--- config.mk ---
export PLATFORM = asap7
export DESIGN_NAME = lsu_spill_bus_sequencer
export DESIGN_NICKNAME = d
export VERILOG_FILES = /design/src/rtl/lsu_spill_bus_sequencer_pkg.sv /design/src/rtl/lsu_spill_bus_sequencer_beat_mux.sv /design/src/rtl/lsu_spill_bus_sequencer.sv
export SDC_FILE = /design/constraint.sdc
export NUM_CORES = 1
export LEC_CHECK = 0
export BUFFER_PORTS_ARGS = -buffer_cell BUFx2_ASAP7_75t_R
export CORE_MARGIN = 2
export CORE_UTILIZATION = 48
export CORNER = BC
export DETAILED_ROUTE_END_ITERATION = 16
export GPL_ROUTABILITY_DRIVEN = 0
export GPL_TIMING_DRIVEN = 0
export PLACE_DENSITY_LB_ADDON = 0.08
export SYNTH_ARGS = -nofsm -noshare
export SYNTH_HDL_FRONTEND = slang
export SYNTH_SLANG_ARGS = --single-unit
--- constraint.sdc ---
# times in ps, capacitances in fF
create_clock -name clk -period 260 [get_ports clk]
set_clock_uncertainty 15 [all_clocks]
set_input_delay 26 -clock clk [delete_from_list [all_inputs] [get_ports clk]]
set_output_delay 26 -clock clk [all_outputs]
set_load 1 [all_outputs]
--- src/rtl/lsu_spill_bus_sequencer_pkg.sv ---
// Shared LSU definitions for the uncached spill bus sequencer.
package lsu_spill_bus_sequencer_pkg;

  localparam int LSU_XLEN  = 64;
  localparam int LSU_LLEN  = 64;
  localparam int LLENBYTES = LSU_LLEN / 8;

  localparam logic [1:0] MEMRW_READ  = 2'b10;
  localparam logic [1:0] MEMRW_WRITE = 2'b01;

  typedef logic [1:0] seq_state_t;

  localparam seq_state_t ST_IDLE  = 2'd0;
  localparam seq_state_t ST_BEAT0 = 2'd1;
  localparam seq_state_t ST_BEAT1 = 2'd2;
  localparam seq_state_t ST_DONE  = 2'd3;

endpackage

--- src/rtl/lsu_spill_bus_sequencer_beat_mux.sv ---
// Selects the LLEN-wide half of the captured spill data/mask for the beat on the bus.
module lsu_beat_mux
  import lsu_spill_bus_sequencer_pkg::*;
#(
  parameter int LLEN = 64
) (
  input  logic [1:0]          state,
  input  logic [2*LLEN-1:0]   data_spill,
  input  logic [2*LLEN/8-1:0] mask_spill,
  output logic [LLEN-1:0]     beat_data,
  output logic [LLEN/8-1:0]   beat_mask
);

  localparam int BB = LLEN / 8;

  // beat 1 carries the high half; every other state presents the low half
  always_comb begin
    if (state == ST_BEAT1) begin
      beat_data = data_spill[2*LLEN-1:LLEN];
      beat_mask = mask_spill[2*BB-1:BB];
    end else begin
      beat_data = data_spill[LLEN-1:0];
      beat_mask = mask_spill[BB-1:0];
    end
  end

endmodule

--- src/rtl/lsu_spill_bus_sequencer.sv ---
// Uncached bus sequencer behind the LSU spill stage: issues one or two aligned
// LLEN beats for a 2*LLEN spill access and merges the read beats.
//
// state    | meaning
// ---------+-----------------------------------------------------------
// IDLE     | no access in flight; accepts a new read/write request
// BEAT0    | low-half beat on the bus, waiting for BusReady
// BEAT1    | high-half beat on the bus, waiting for BusReady
// DONE     | all beats complete; waits for the pipeline to unstall
module lsu_spill_bus_sequencer
  import lsu_spill_bus_sequencer_pkg::*;
#(
  parameter int XLEN = LSU_XLEN,
  parameter int LLEN = LSU_LLEN
) (
  input  logic                    clk,
  input  logic                    reset,
  input  logic                    StallM,
  input  logic                    FlushM,
  input  logic                    ReqM,
  input  logic [1:0]              MemRWM,
  input  logic [XLEN-1:0]         IEUAdrM,
  input  logic [2*LLEN-1:0]       LSUWriteDataSpillM,
  input  logic [2*LLEN/8-1:0]     ByteMaskSpillM,
  output logic [XLEN-1:0]         BusAdr,
  output logic                    BusRead,
  output logic                    BusWrite,
  output logic [LLEN/8-1:0]       BusByteMask,
  output logic [LLEN-1:0]         BusWriteData,
  input  logic                    BusReady,
  input  logic [LLEN-1:0]         BusReadData,
  output logic [2*LLEN-1:0]       ReadDataSpillM,
  output logic                    SeqStallM
);

  localparam int BB = LLEN / 8;

  seq_state_t            state, state_next;
  logic [1:0]            rw_q;
  logic [XLEN-1:0]       base_q;
  logic [2*LLEN-1:0]     wdata_q;
  logic [2*BB-1:0]       mask_q;
  logic                  need1_q;
  logic                  flush_pend;
  logic [2*LLEN-1:0]     rdata_q;

  logic rw_valid, start, need1, in_beat, flush_eff, last_beat;

  assign rw_valid  = ReqM & ((MemRWM == MEMRW_READ) | (MemRWM == MEMRW_WRITE));
  assign start     = (state == ST_IDLE) & rw_valid & ~FlushM;
  assign need1     = |ByteMaskSpillM[2*BB-1:BB];
  assign in_beat   = (state == ST_BEAT0) | (state == ST_BEAT1);
  // a flush arriving in the completing cycle is honoured just like a pending one
  assign flush_eff = flush_pend | FlushM;
  assign last_beat = (state == ST_BEAT1) | ~need1_q | flush_eff;

  // next-state selection
  always_comb begin
    state_next = state;
    case (state)
      ST_IDLE:  if (start) state_next = ST_BEAT0;
      ST_BEAT0: if (BusReady) begin
                  if (flush_eff)    state_next = ST_IDLE;
                  else if (need1_q) state_next = ST_BEAT1;
                  else              state_next = ST_DONE;
                end
      ST_BEAT1: if (BusReady) state_next = flush_eff ? ST_IDLE : ST_DONE;
      ST_DONE:  if (FlushM | ~StallM) state_next = ST_IDLE;
      default:  state_next = ST_IDLE;
    endcase
  end

  // state register and flush-pending flag
  always_ff @(posedge clk) begin
    if (reset) begin
      state      <= ST_IDLE;
      flush_pend <= 1'b0;
    end else begin
      state <= state_next;
      if (!in_beat || BusReady) flush_pend <= 1'b0;
      else if (FlushM)          flush_pend <= 1'b1;
    end
  end

  // request capture when leaving IDLE; the low offset bits are masked off here
  always_ff @(posedge clk) begin
    if (reset) begin
      rw_q    <= '0;
      base_q  <= '0;
      wdata_q <= '0;
      mask_q  <= '0;
      need1_q <= 1'b0;
    end else if (start) begin
      rw_q    <= MemRWM;
      base_q  <= IEUAdrM & ~XLEN'(BB - 1);
      wdata_q <= LSUWriteDataSpillM;
      mask_q  <= ByteMaskSpillM;
      need1_q <= need1;
    end
  end

  // read-data merge; beat 0 clears the high half so single-beat reads return zero there
  always_ff @(posedge clk) begin
    if (reset) begin
      rdata_q <= '0;
    end else if (BusReady && state == ST_BEAT0) begin
      rdata_q <= {{LLEN{1'b0}}, BusReadData};
    end else if (BusReady && state == ST_BEAT1) begin
      rdata_q[2*LLEN-1:LLEN] <= BusReadData;
    end
  end

  lsu_beat_mux #(.LLEN(LLEN)) u_beat_mux (
    .state      (state),
    .data_spill (wdata_q),
    .mask_spill (mask_q),
    .beat_data  (BusWriteData),
    .beat_mask  (BusByteMask)
  );

  assign BusAdr         = (state == ST_BEAT1) ? base_q + XLEN'(BB) : base_q;
  assign BusRead        = in_beat & (rw_q == MEMRW_READ);
  assign BusWrite       = in_beat & (rw_q == MEMRW_WRITE);
  assign ReadDataSpillM = rdata_q;

  // stall is released in the cycle the final beat completes, so the pipeline
  // advances on the same edge that lands the merged data
  assign SeqStallM = start | (in_beat & ~(BusReady & last_beat));

endmodule

==> results of run 1 <==
critical path, delay by kind of cell (launching register included):
| family | cells | cell delay [ps] |
|---|---|---|
| xor gates and xnor gates | 1 | 26 |
| and+or+nand+nor | 4 | 125 |
| buffers and inverters | 4 | 62 |
| DFF | 1 | 40 |
state kept, by name, indices dropped and copies added (netlist names):
name / count
ReadDataSpillM: 128
wdata_q: 128
base_q: 61
mask_q: 16
rw_q: 2
state: 2
flush_pend: 1
need1_q: 1
kinds of logic (layout without fill, tap and decap cells):
logic type,Yosys count,in the layout
AO/OA/AOI/OAI,420,420
AND/OR/NAND/NOR,540,540
buffers and inverters,282,2086
other,1,3
flip-flops,339,339
XOR/XNOR,62,62
where the power goes:
group          total, mW  switching (mW)  internal, mW
logic               1.47           0.591         0.877
clock network       1.58           0.719         0.858
registers           2.28           0.119          2.16
total               5.33            1.43          3.90
layout make-up:
class                      instances  share of cell area [%]
tie                                3                  0.0344
clock buffer                      31                    2.08
tap                              158                    1.21
inverter                         137                    1.60
clock inverter                     2                  0.0382
timing repair buffer            1773                    36.2
sequential                       339                    25.9
buffer                           143                    4.30
multi-input combinational       1022                    28.6
metrics by stage:
stage | worst slack, ps | TNS (ps) | cell area, um^2 | power, mW
2_1_floorplan | -16.2 | -113 | 223 | 2.90
3_3_place_gp | -42.8 | -1399 | 267 | 3.22
3_5_place_dp | -43.8 | -1464 | 267 | 3.22
4_1_cts | -101 | -8217 | 327 | 5.02
5_1_grt | -113 | -9946 | 382 | 5.41
6_report | -107 | -8754 | 382 | 5.33
cell usage in the layout, fill, tap and decap left out, types with 30 or more instances in the layout:
cell type,instances
AND3x1,71
BUFx6f,54
XOR2x2,51
INVx1,134
OR3x1,30
BUFx3,223
BUFx2,1592
AOI21x1,75
NAND2x1,324
OR4x1,40
OA211x2,336
DFFHQNx1,323
BUFx12f,39
worst max path at each step:
stage | to | depth (start not counted)
2_1_floorplan | BusAdr[51] | 8
3_3_place_gp | BusAdr[57] | 10
3_5_place_dp | BusAdr[57] | 10
4_1_cts | BusAdr[57] | 9
5_1_grt | BusAdr[57] | 9
6_report | BusAdr[47] | 9
what timing repair did:
action / in CTS / in global routing
gates cloned: 15 / 13
hold endpoints to repair: 339 / 279
setup buffers: 74 / 39
gates resized for setup: 277 / 181
pin swaps: 88 / 62
hold buffers: 495 / 602
setup endpoints to repair: 135 / 311
metal layers:
metal	track usage, %	vias to the layer above	share of wire [%]
M7	0	-	0.030
M1	-	9257	-
M5	4.98	8	6.5
M4	6.04	516	14
M6	0	4	0
M3	27.4	2680	50
M2	28.3	13500	30
==> run metrics, run 1 <==
Compound-Gate Fraction of Synth Area 21.9%; max-slew violations 0; final hold vios 3; first-pass GRT wire length roughly 11 mm; area of the multi-input gates 109 um^2; placed cell count between 2000 and 2500; crit path DAT roughly 330 ps; Wirelength per Cell 2.74 um; DRC 0; TritonCTS clock tree done; post-layout util a little over four fifths; pin count of the biggest net entering global routing 26; Area contributors post-synth DFFHQNx1, OA211x2, NAND2x1; Top Ports 547; #FFs+latches synth 339; top-count cell post-synth NAND2x1; Detailed Routing Iterations Pass 1 4; prevailing post-synth register cell DFFHQNx1; R2R Path Start state[1]$_SDFFE_PP0P_; hold depth 4; clk sinks 339; failing checks negative hold slack, negative setup slack; Mapped Cells 1644; fmax 2720 MHz; layout cell share with drive strength beyond 1 70.0%; Root Driver BUFx8; leakage 279 nW; share of the synthesized area in the top cell type 44.3%; Via-to-Cell Ratio 7.20; crit path cell chain BUFx3, OR4x1, OR4x1, OR5x1, BUFx6f, BUFx12f, OR4x1, XOR2x2, BUFx3; largest family of logic cells by synthesized area compound AO/OA/AOI/OAI gates; Total GRT Usage a little over an eighth; number of max-cap violations 0; Syn-to-layout area delta 71.2%; status finished, violations left; vias in the first global route 19700; clock slew at reported path FFs 17 ps; die area ~650 um^2; Yosys cell types 26; M4 WL 1.34 mm; actual slew at the worst max-slew pin 47.2 ps; hold path start IEUAdrM[9]; antenna-violating nets left 0; Worst Path Max Fanout 6; clock buffer depth 3; height of the chip 25.6 um; RSZ-0062 raised after global routing yes; Top cell by count, worst path OR4x1; Post-Synthesis Cell Area 223 um^2; PD cells ~14000 nW/um^2; minimum clock period 367 ps; final setup fails approximately 210; Data required, critical path ~220 ps; crit start category flop; DRT Wirelength about 10 mm; M2 Wirelength 2.97 mm; Yosys top cell by area DFFHQNx1; Peak VDD IR roughly 11 mV; asr flop ratio synth 0%; critical path startpoint base_q[20]$_SDFFE_PP0P_; M3 Routed Length 4.91 mm; hold crit path type in2reg; CP max-delay cell OR5x1; worst setup margin -107 ps; Worst Reg2Reg Path Length in Cells 13; max_slew headroom 85.2%; Layout Nets 3718; n_diodes 0; hold_ws -7.70 ps; register area share after synthesis 44.3%; WS Path Type reg2out; adder-cell area share of the yosys netlist 0%; GRT overflow 0; final period utilization 141%; xor/xnor cell area share of the yosys netlist 4.46%; die width between 20 and 30 um; Avg Cell Area, Syn 0.136 um^2; Reg area 99.1 um^2; Simple-Gate Fraction of Synth Area 21.7%; core box area 458 um^2; I/O Buffers 540; delay of the slowest critical-path stage 40 ps; CP Capture Type primary output; CTS H-tree lvls 1; 1st-iter DRT viols 514; synth cell count leaders NAND2x1, DFFHQNx1, OA211x2; fillcell total 1681; flop-to-flop setup slack -14 ps; routed vias 26000; non-filler cells, final about 3600; CTS buffer count 19; Worst R2R End ReadDataSpillM[111]$_SDFFE_PP0P_; Ys Warns 1; worst skew pair latency 67 ps; detailed placement HPWL 5.66 mm; Endpoint, Worst Hold base_q[9]$_SDFFE_PP0P_; Rows 79; Initial Util 48.7%
No activity file was read; power rests on OpenSTA's default activity.
==> inputs of run 2 (changes only) <==
--- a/config.mk
+++ b/config.mk
@@ -13,6 +13,7 @@
 export GPL_ROUTABILITY_DRIVEN = 0
 export GPL_TIMING_DRIVEN = 0
 export PLACE_DENSITY_LB_ADDON = 0.08
+export REMOVE_ABC_BUFFERS = 1
 export SYNTH_ARGS = -nofsm -noshare
 export SYNTH_HDL_FRONTEND = slang
 export SYNTH_SLANG_ARGS = --single-unit
==> run metrics, run 2 (same netlist as run 1, synthesis figures left out) <==
Wirelength per Cell around 2.8 um; PD cells 14100 nW/um^2; CP Capture Type primary output; non-filler cells, final between 3000 and 4000; max-slew violations 0; hold crit path type in2reg; Total GRT Usage 12.2%; post-layout util 84.7%; n_diodes 0; worst setup margin -99.6 ps; placed cell count 2220; delay of the slowest critical-path stage 54 ps; CTS H-tree lvls 1; routed vias approximately 26000; layout cell share with drive strength beyond 1 71.7%; Detailed Routing Iterations Pass 1 4; logic gate share of total power 29.1%; max_slew headroom a little over half; TritonCTS clock tree done; clock buffer depth 3; fmax 2780 MHz; pin count of the biggest net entering global routing 85; P_sw approximately 1.5 mW; Data required, critical path 219 ps; Buf/Inv on CP 1; Initial Util 48.7%; failing checks negative hold slack, negative setup slack; CP max-delay cell DFFHQNx2; clk sinks 339; hold path start LSUWriteDataSpillM[34]; R2R Path Start state[0]$_SDFFE_PP0P_; final hold vios 22; die width between 20 and 30 um; most frequent cells in the layout BUFx2, OA211x2, DFFHQNx1; switching part of the total power 27.2%; Worst Path Max Fanout 10; Peak VDD IR 9.16 mV; Root Driver BUFx8; DRT Wirelength roughly 9.9 mm; number of max-cap violations 0; Worst Setup Slack post-DPL -138 ps; CTS buffer count 19; sequential share of power 42.0%; WS Path Type reg2out; core box area 458 um^2; Via-to-Cell Ratio about 7.3; detailed placement HPWL between 4 and 5 mm; Post-DP Area 263 um^2; minimum clock period 360 ps; Layout Nets 3623; Syn-to-layout area delta 74.0%; die area between 600 and 700 um^2; 1st-iter DRT viols between 600 and 700; final setup fails roughly 460; crit path cell chain OR4x1, OR4x2, OR5x1, OR5x1, XOR2x2, BUFx3; first-pass GRT wire length 10.3 mm; RSZ-0062 raised after global routing yes; cell family with most CP delay simple AND/OR/NAND/NOR gates; Rows 79; height of the chip 25.6 um; worst skew pair latency just under 70 ps; Final TNS setup -15761 ps; leakage a little under 300 nW; Finished Cell Area 388 um^2; actual slew at the worst max-slew pin ~150 ps; clock power share 28.9%; DRC 0; final period utilization 138%; Top Ports ~550; vias in the first global route ~18000; clock slew at reported path FFs 16 ps; antenna-violating nets left 0; I/O Buffers 540; hold_ws -12.1 ps; most common cell after layout, fill and taps aside BUFx2; crit start category flop; GRT overflow 0; crit path DAT between 300 and 400 ps; Top cell by count, worst path OR5x1; critical path startpoint base_q[30]$_SDFFE_PP0P_; internal power between 3 and 4 mW; status finished, violations left
## run 2: changes by cell type in the layout (fill, tap and decap cells not counted), moves of 5 or more
cell     delta
BUFx8       +5
AND3x4      -5
AND2x4      +6
BUFx6f     -13
BUFx3      -25
BUFx12f    +16
NAND2x1    -86
BUFx4f     -11
BUFx16f    +20
BUFx2     -116
AND3x1      +5
BUFx4       +9
NAND2x2    +89
## run 2: worst paths after layout
check	to	slack, ps	depth (start not counted)
setup reg to reg	ReadDataSpillM[59]$_SDFFE_PP0P_	-50	14
hold / removal	wdata_q[34]$_SDFFE_PP0P_	-12	4
hold reg to reg	ReadDataSpillM[22]$_SDFFE_PP0P_	42	2
setup / recovery	BusAdr[63]	-100	6
## run 2: final cells by class
class,instances,area (um^2)
clock buffer,29,7.80
clock inverter,3,0.496
fill,1513,70.2
inverter,137,6.24
multi-input combinational,1037,116
sequential,339,99.1
tap,158,4.61
tie,3,0.131
timing repair buffer,1806,154
## run 2: worst register-to-register path, delay by kind of cell (launching register included)
| family | cells | stage delay (ps) |
|---|---|---|
| AOI/OAI and AO/OA | 1 | 20 |
| DFF | 1 | 53 |
| buffers and inverters | 11 | 164 |
| and+or+nand+nor | 2 | 49 |
## run 2: what timing repair did
| action | CTS | global route |
|---|---|---|
| pin swaps | 61 | 147 |
| gates resized for setup | 73 | 376 |
| hold buffers | 460 | 586 |
| cloned | 5 | 63 |
| setup buffers | 40 | 108 |
| endpoints found under the setup margin | 472 | 463 |
| hold endpoints to repair | 339 | 281 |
## run 2: per-layer routing
layer | GRT usage (%) | wire length, um
M2 | 26.4 | 2820
M3 | 22.7 | 4900
M4 | 5.93 | 1510
M5 | 5.15 | 662
M6 | 0 | 6
M7 | 0 | 4
## run 2: through the flow
stage                     power, mW  hold WS, ps
after detailed placement       3.21         23.9
after CTS                      4.91        -38.3
after global routing           5.56        -14.0
after global placement         3.71         21.9
final                          5.48        -12.1
after floorplan                3.28         5.73
## run 2: power by group through the flow
stage / Combinational, mW / Sequential, mW / Clock [mW]
6_report: 1.59 / 2.30 / 1.58
5_1_grt: 1.63 / 2.31 / 1.62
4_1_cts: 1.06 / 2.28 / 1.57
3_5_place_dp: 0.863 / 2.35 / 0
3_3_place_gp: 1.34 / 2.36 / 0
2_1_floorplan: 0.931 / 2.35 / 0
==> inputs of run 3 (changes only) <==
--- a/config.mk
+++ b/config.mk
@@ -12,6 +12,7 @@
 export DETAILED_ROUTE_END_ITERATION = 16
 export GPL_ROUTABILITY_DRIVEN = 0
 export GPL_TIMING_DRIVEN = 0
+export MAX_ROUTING_LAYER = M5
 export PLACE_DENSITY_LB_ADDON = 0.08
 export REMOVE_ABC_BUFFERS = 1
 export SYNTH_ARGS = -nofsm -noshare
==> run metrics, run 3 (same netlist as run 1, synthesis figures left out) <==
height of the chip 25.6 um; Wirelength per Cell 2.84 um; die width between 20 and 30 um; Finished Cell Area 384 um^2; CP Capture Type primary output; leakage 287 nW; most frequent cells in the layout BUFx2, OA211x2, DFFHQNx1; hold path start LSUWriteDataSpillM[34]; vias in the first global route 18700; antenna-violating nets left 0; final hold vios 27; DRC 0; clock buffer depth 3; Post-DP Area between 200 and 300 um^2; CTS H-tree lvls 1; critical path startpoint base_q[16]$_SDFFE_PP0P_; detailed placement HPWL 4.83 mm; final setup fails 439; post-layout util 83.9%; Worst Path Max Fanout 8; final period utilization 140%; routed vias roughly 25000; Peak VDD IR 10.8 mV; core box area 458 um^2; most common cell after layout, fill and taps aside BUFx2; M3 Routed Length 4.93 mm; worst skew pair latency 69 ps; non-filler cells, final 3481; TritonCTS clock tree done; R2R Path Start state[0]$_SDFFE_PP0P_; worst setup path end BusAdr[39]; clock slew at reported path FFs 16 ps; Root Driver BUFx8; hold_ws -10.7 ps; failing checks negative hold slack, negative setup slack; status finished, violations left; Initial Util 48.7%; crit start category flop; switching part of the total power 27.3%; M2 Wirelength approximately 2.9 mm; WS Path Type reg2out; fmax 2740 MHz; number of max-cap violations 0; Via-to-Cell Ratio 7.31; minimum clock period ~360 ps; GRT overflow 0; M4 WL 1.39 mm; RSZ-0062 raised after global routing yes; placed cell count 2220; max_slew headroom 51.9%; n_diodes 0; Worst R2R End ReadDataSpillM[41]$_SDFFE_PP0P_; P_sw about 1.5 mW; I/O Buffers 540; fillcell total 1521; Total Power 5.46 mW; max-slew violations 0; actual slew at the worst max-slew pin ~150 ps; Layout Nets ~3600; flop-to-flop setup slack -42 ps; 1st-iter DRT viols 597; Worst Setup Slack post-DPL -138 ps; layout cell share with drive strength beyond 1 between 70 and 80%; Worst Reg2Reg Path Length in Cells 10; PD cells between 10000 and 15000 nW/um^2; Total GRT Usage 16.2%; Final TNS setup -14397 ps; worst setup margin -105 ps; clock power share 29.2%; CTS buffer count 19; crit path DAT 324 ps; Detailed Routing Iterations Pass 1 4; first-pass GRT wire length 10.4 mm; internal power around 4.0 mW; Rows 79; sequential share of power between 40% and 50%; Syn-to-layout area delta 72.3%; Top Ports 547; hold crit path type in2reg; Data required, critical path 219 ps; die area ~650 um^2; clk sinks 339; DRT Wirelength 9.90 mm; logic gate share of total power 28.6%; pin count of the biggest net entering global routing 85
[run 3: what timing repair did]
action / in CTS / in global routing
pin swaps: 55 / 110
hold buffers: 462 / 581
cloned: 8 / 49
gates resized for setup: 81 / 354
endpoints found under the setup margin: 472 / 409
hold endpoints to repair: 339 / 284
setup buffers: 46 / 86
[run 3: power groups by stage]
stage	Sequential (mW)	Combinational (mW)	Clock [mW]
detailed placement	2.35	0.863	0
floorplan	2.35	0.931	0
CTS	2.28	1.07	1.57
finish	2.30	1.56	1.59
global placement	2.36	1.34	0
global route	2.31	1.60	1.63
[run 3: layout make-up]
type / count / area (um^2) / share of cell area, %
Clock buffer: 29 / 7.80 / 2.03
Clock inverter: 3 / 0.496 / 0.129
Inverter: 137 / 6.24 / 1.62
Multi-Input combinational cell: 1028 / 114 / 29.7
Sequential cell: 339 / 99.1 / 25.8
Tap cell: 158 / 4.61 / 1.20
Tie cell: 3 / 0.131 / 0.0341
Timing Repair Buffer: 1784 / 152 / 39.5
[run 3: how the worst min path moves through the flow]
stage,endpoint,slack [ps],depth (start not counted)
final,wdata_q[34]$_SDFFE_PP0P_,-11,4
after global routing,base_q[16]$_SDFFE_PP0P_,-15,4
after CTS,mask_q[0]$_SDFFE_PP0P_,-38,2
after detailed placement,rw_q[0]$_SDFFE_PP0P_,24,2
after global placement,rw_q[0]$_SDFFE_PP0P_,22,2
after floorplan,rw_q[0]$_SDFFE_PP0P_,6,1
[run 3: worst max-delay path, cell delays in order, from the launching register on]
cell and delay [ps]:
DFFHQNx2 50, OR4x1 31, OR4x1 31, OR5x2 45, BUFx6f 18, OR5x1 36
XOR2x2 26, BUFx3 13
[run 3: per-layer routing]
metal / up-vias / part of all wire [%] / global-route usage, %
M5: 0 / 7.3 / 5.20
M7: - / 0 / -
M1: 9016 / - / -
M4: 500 / 14 / 5.53
M3: 2623 / 50 / 23.2
M2: 13300 / 29 / 27.2
M6: 0 / 0 / -
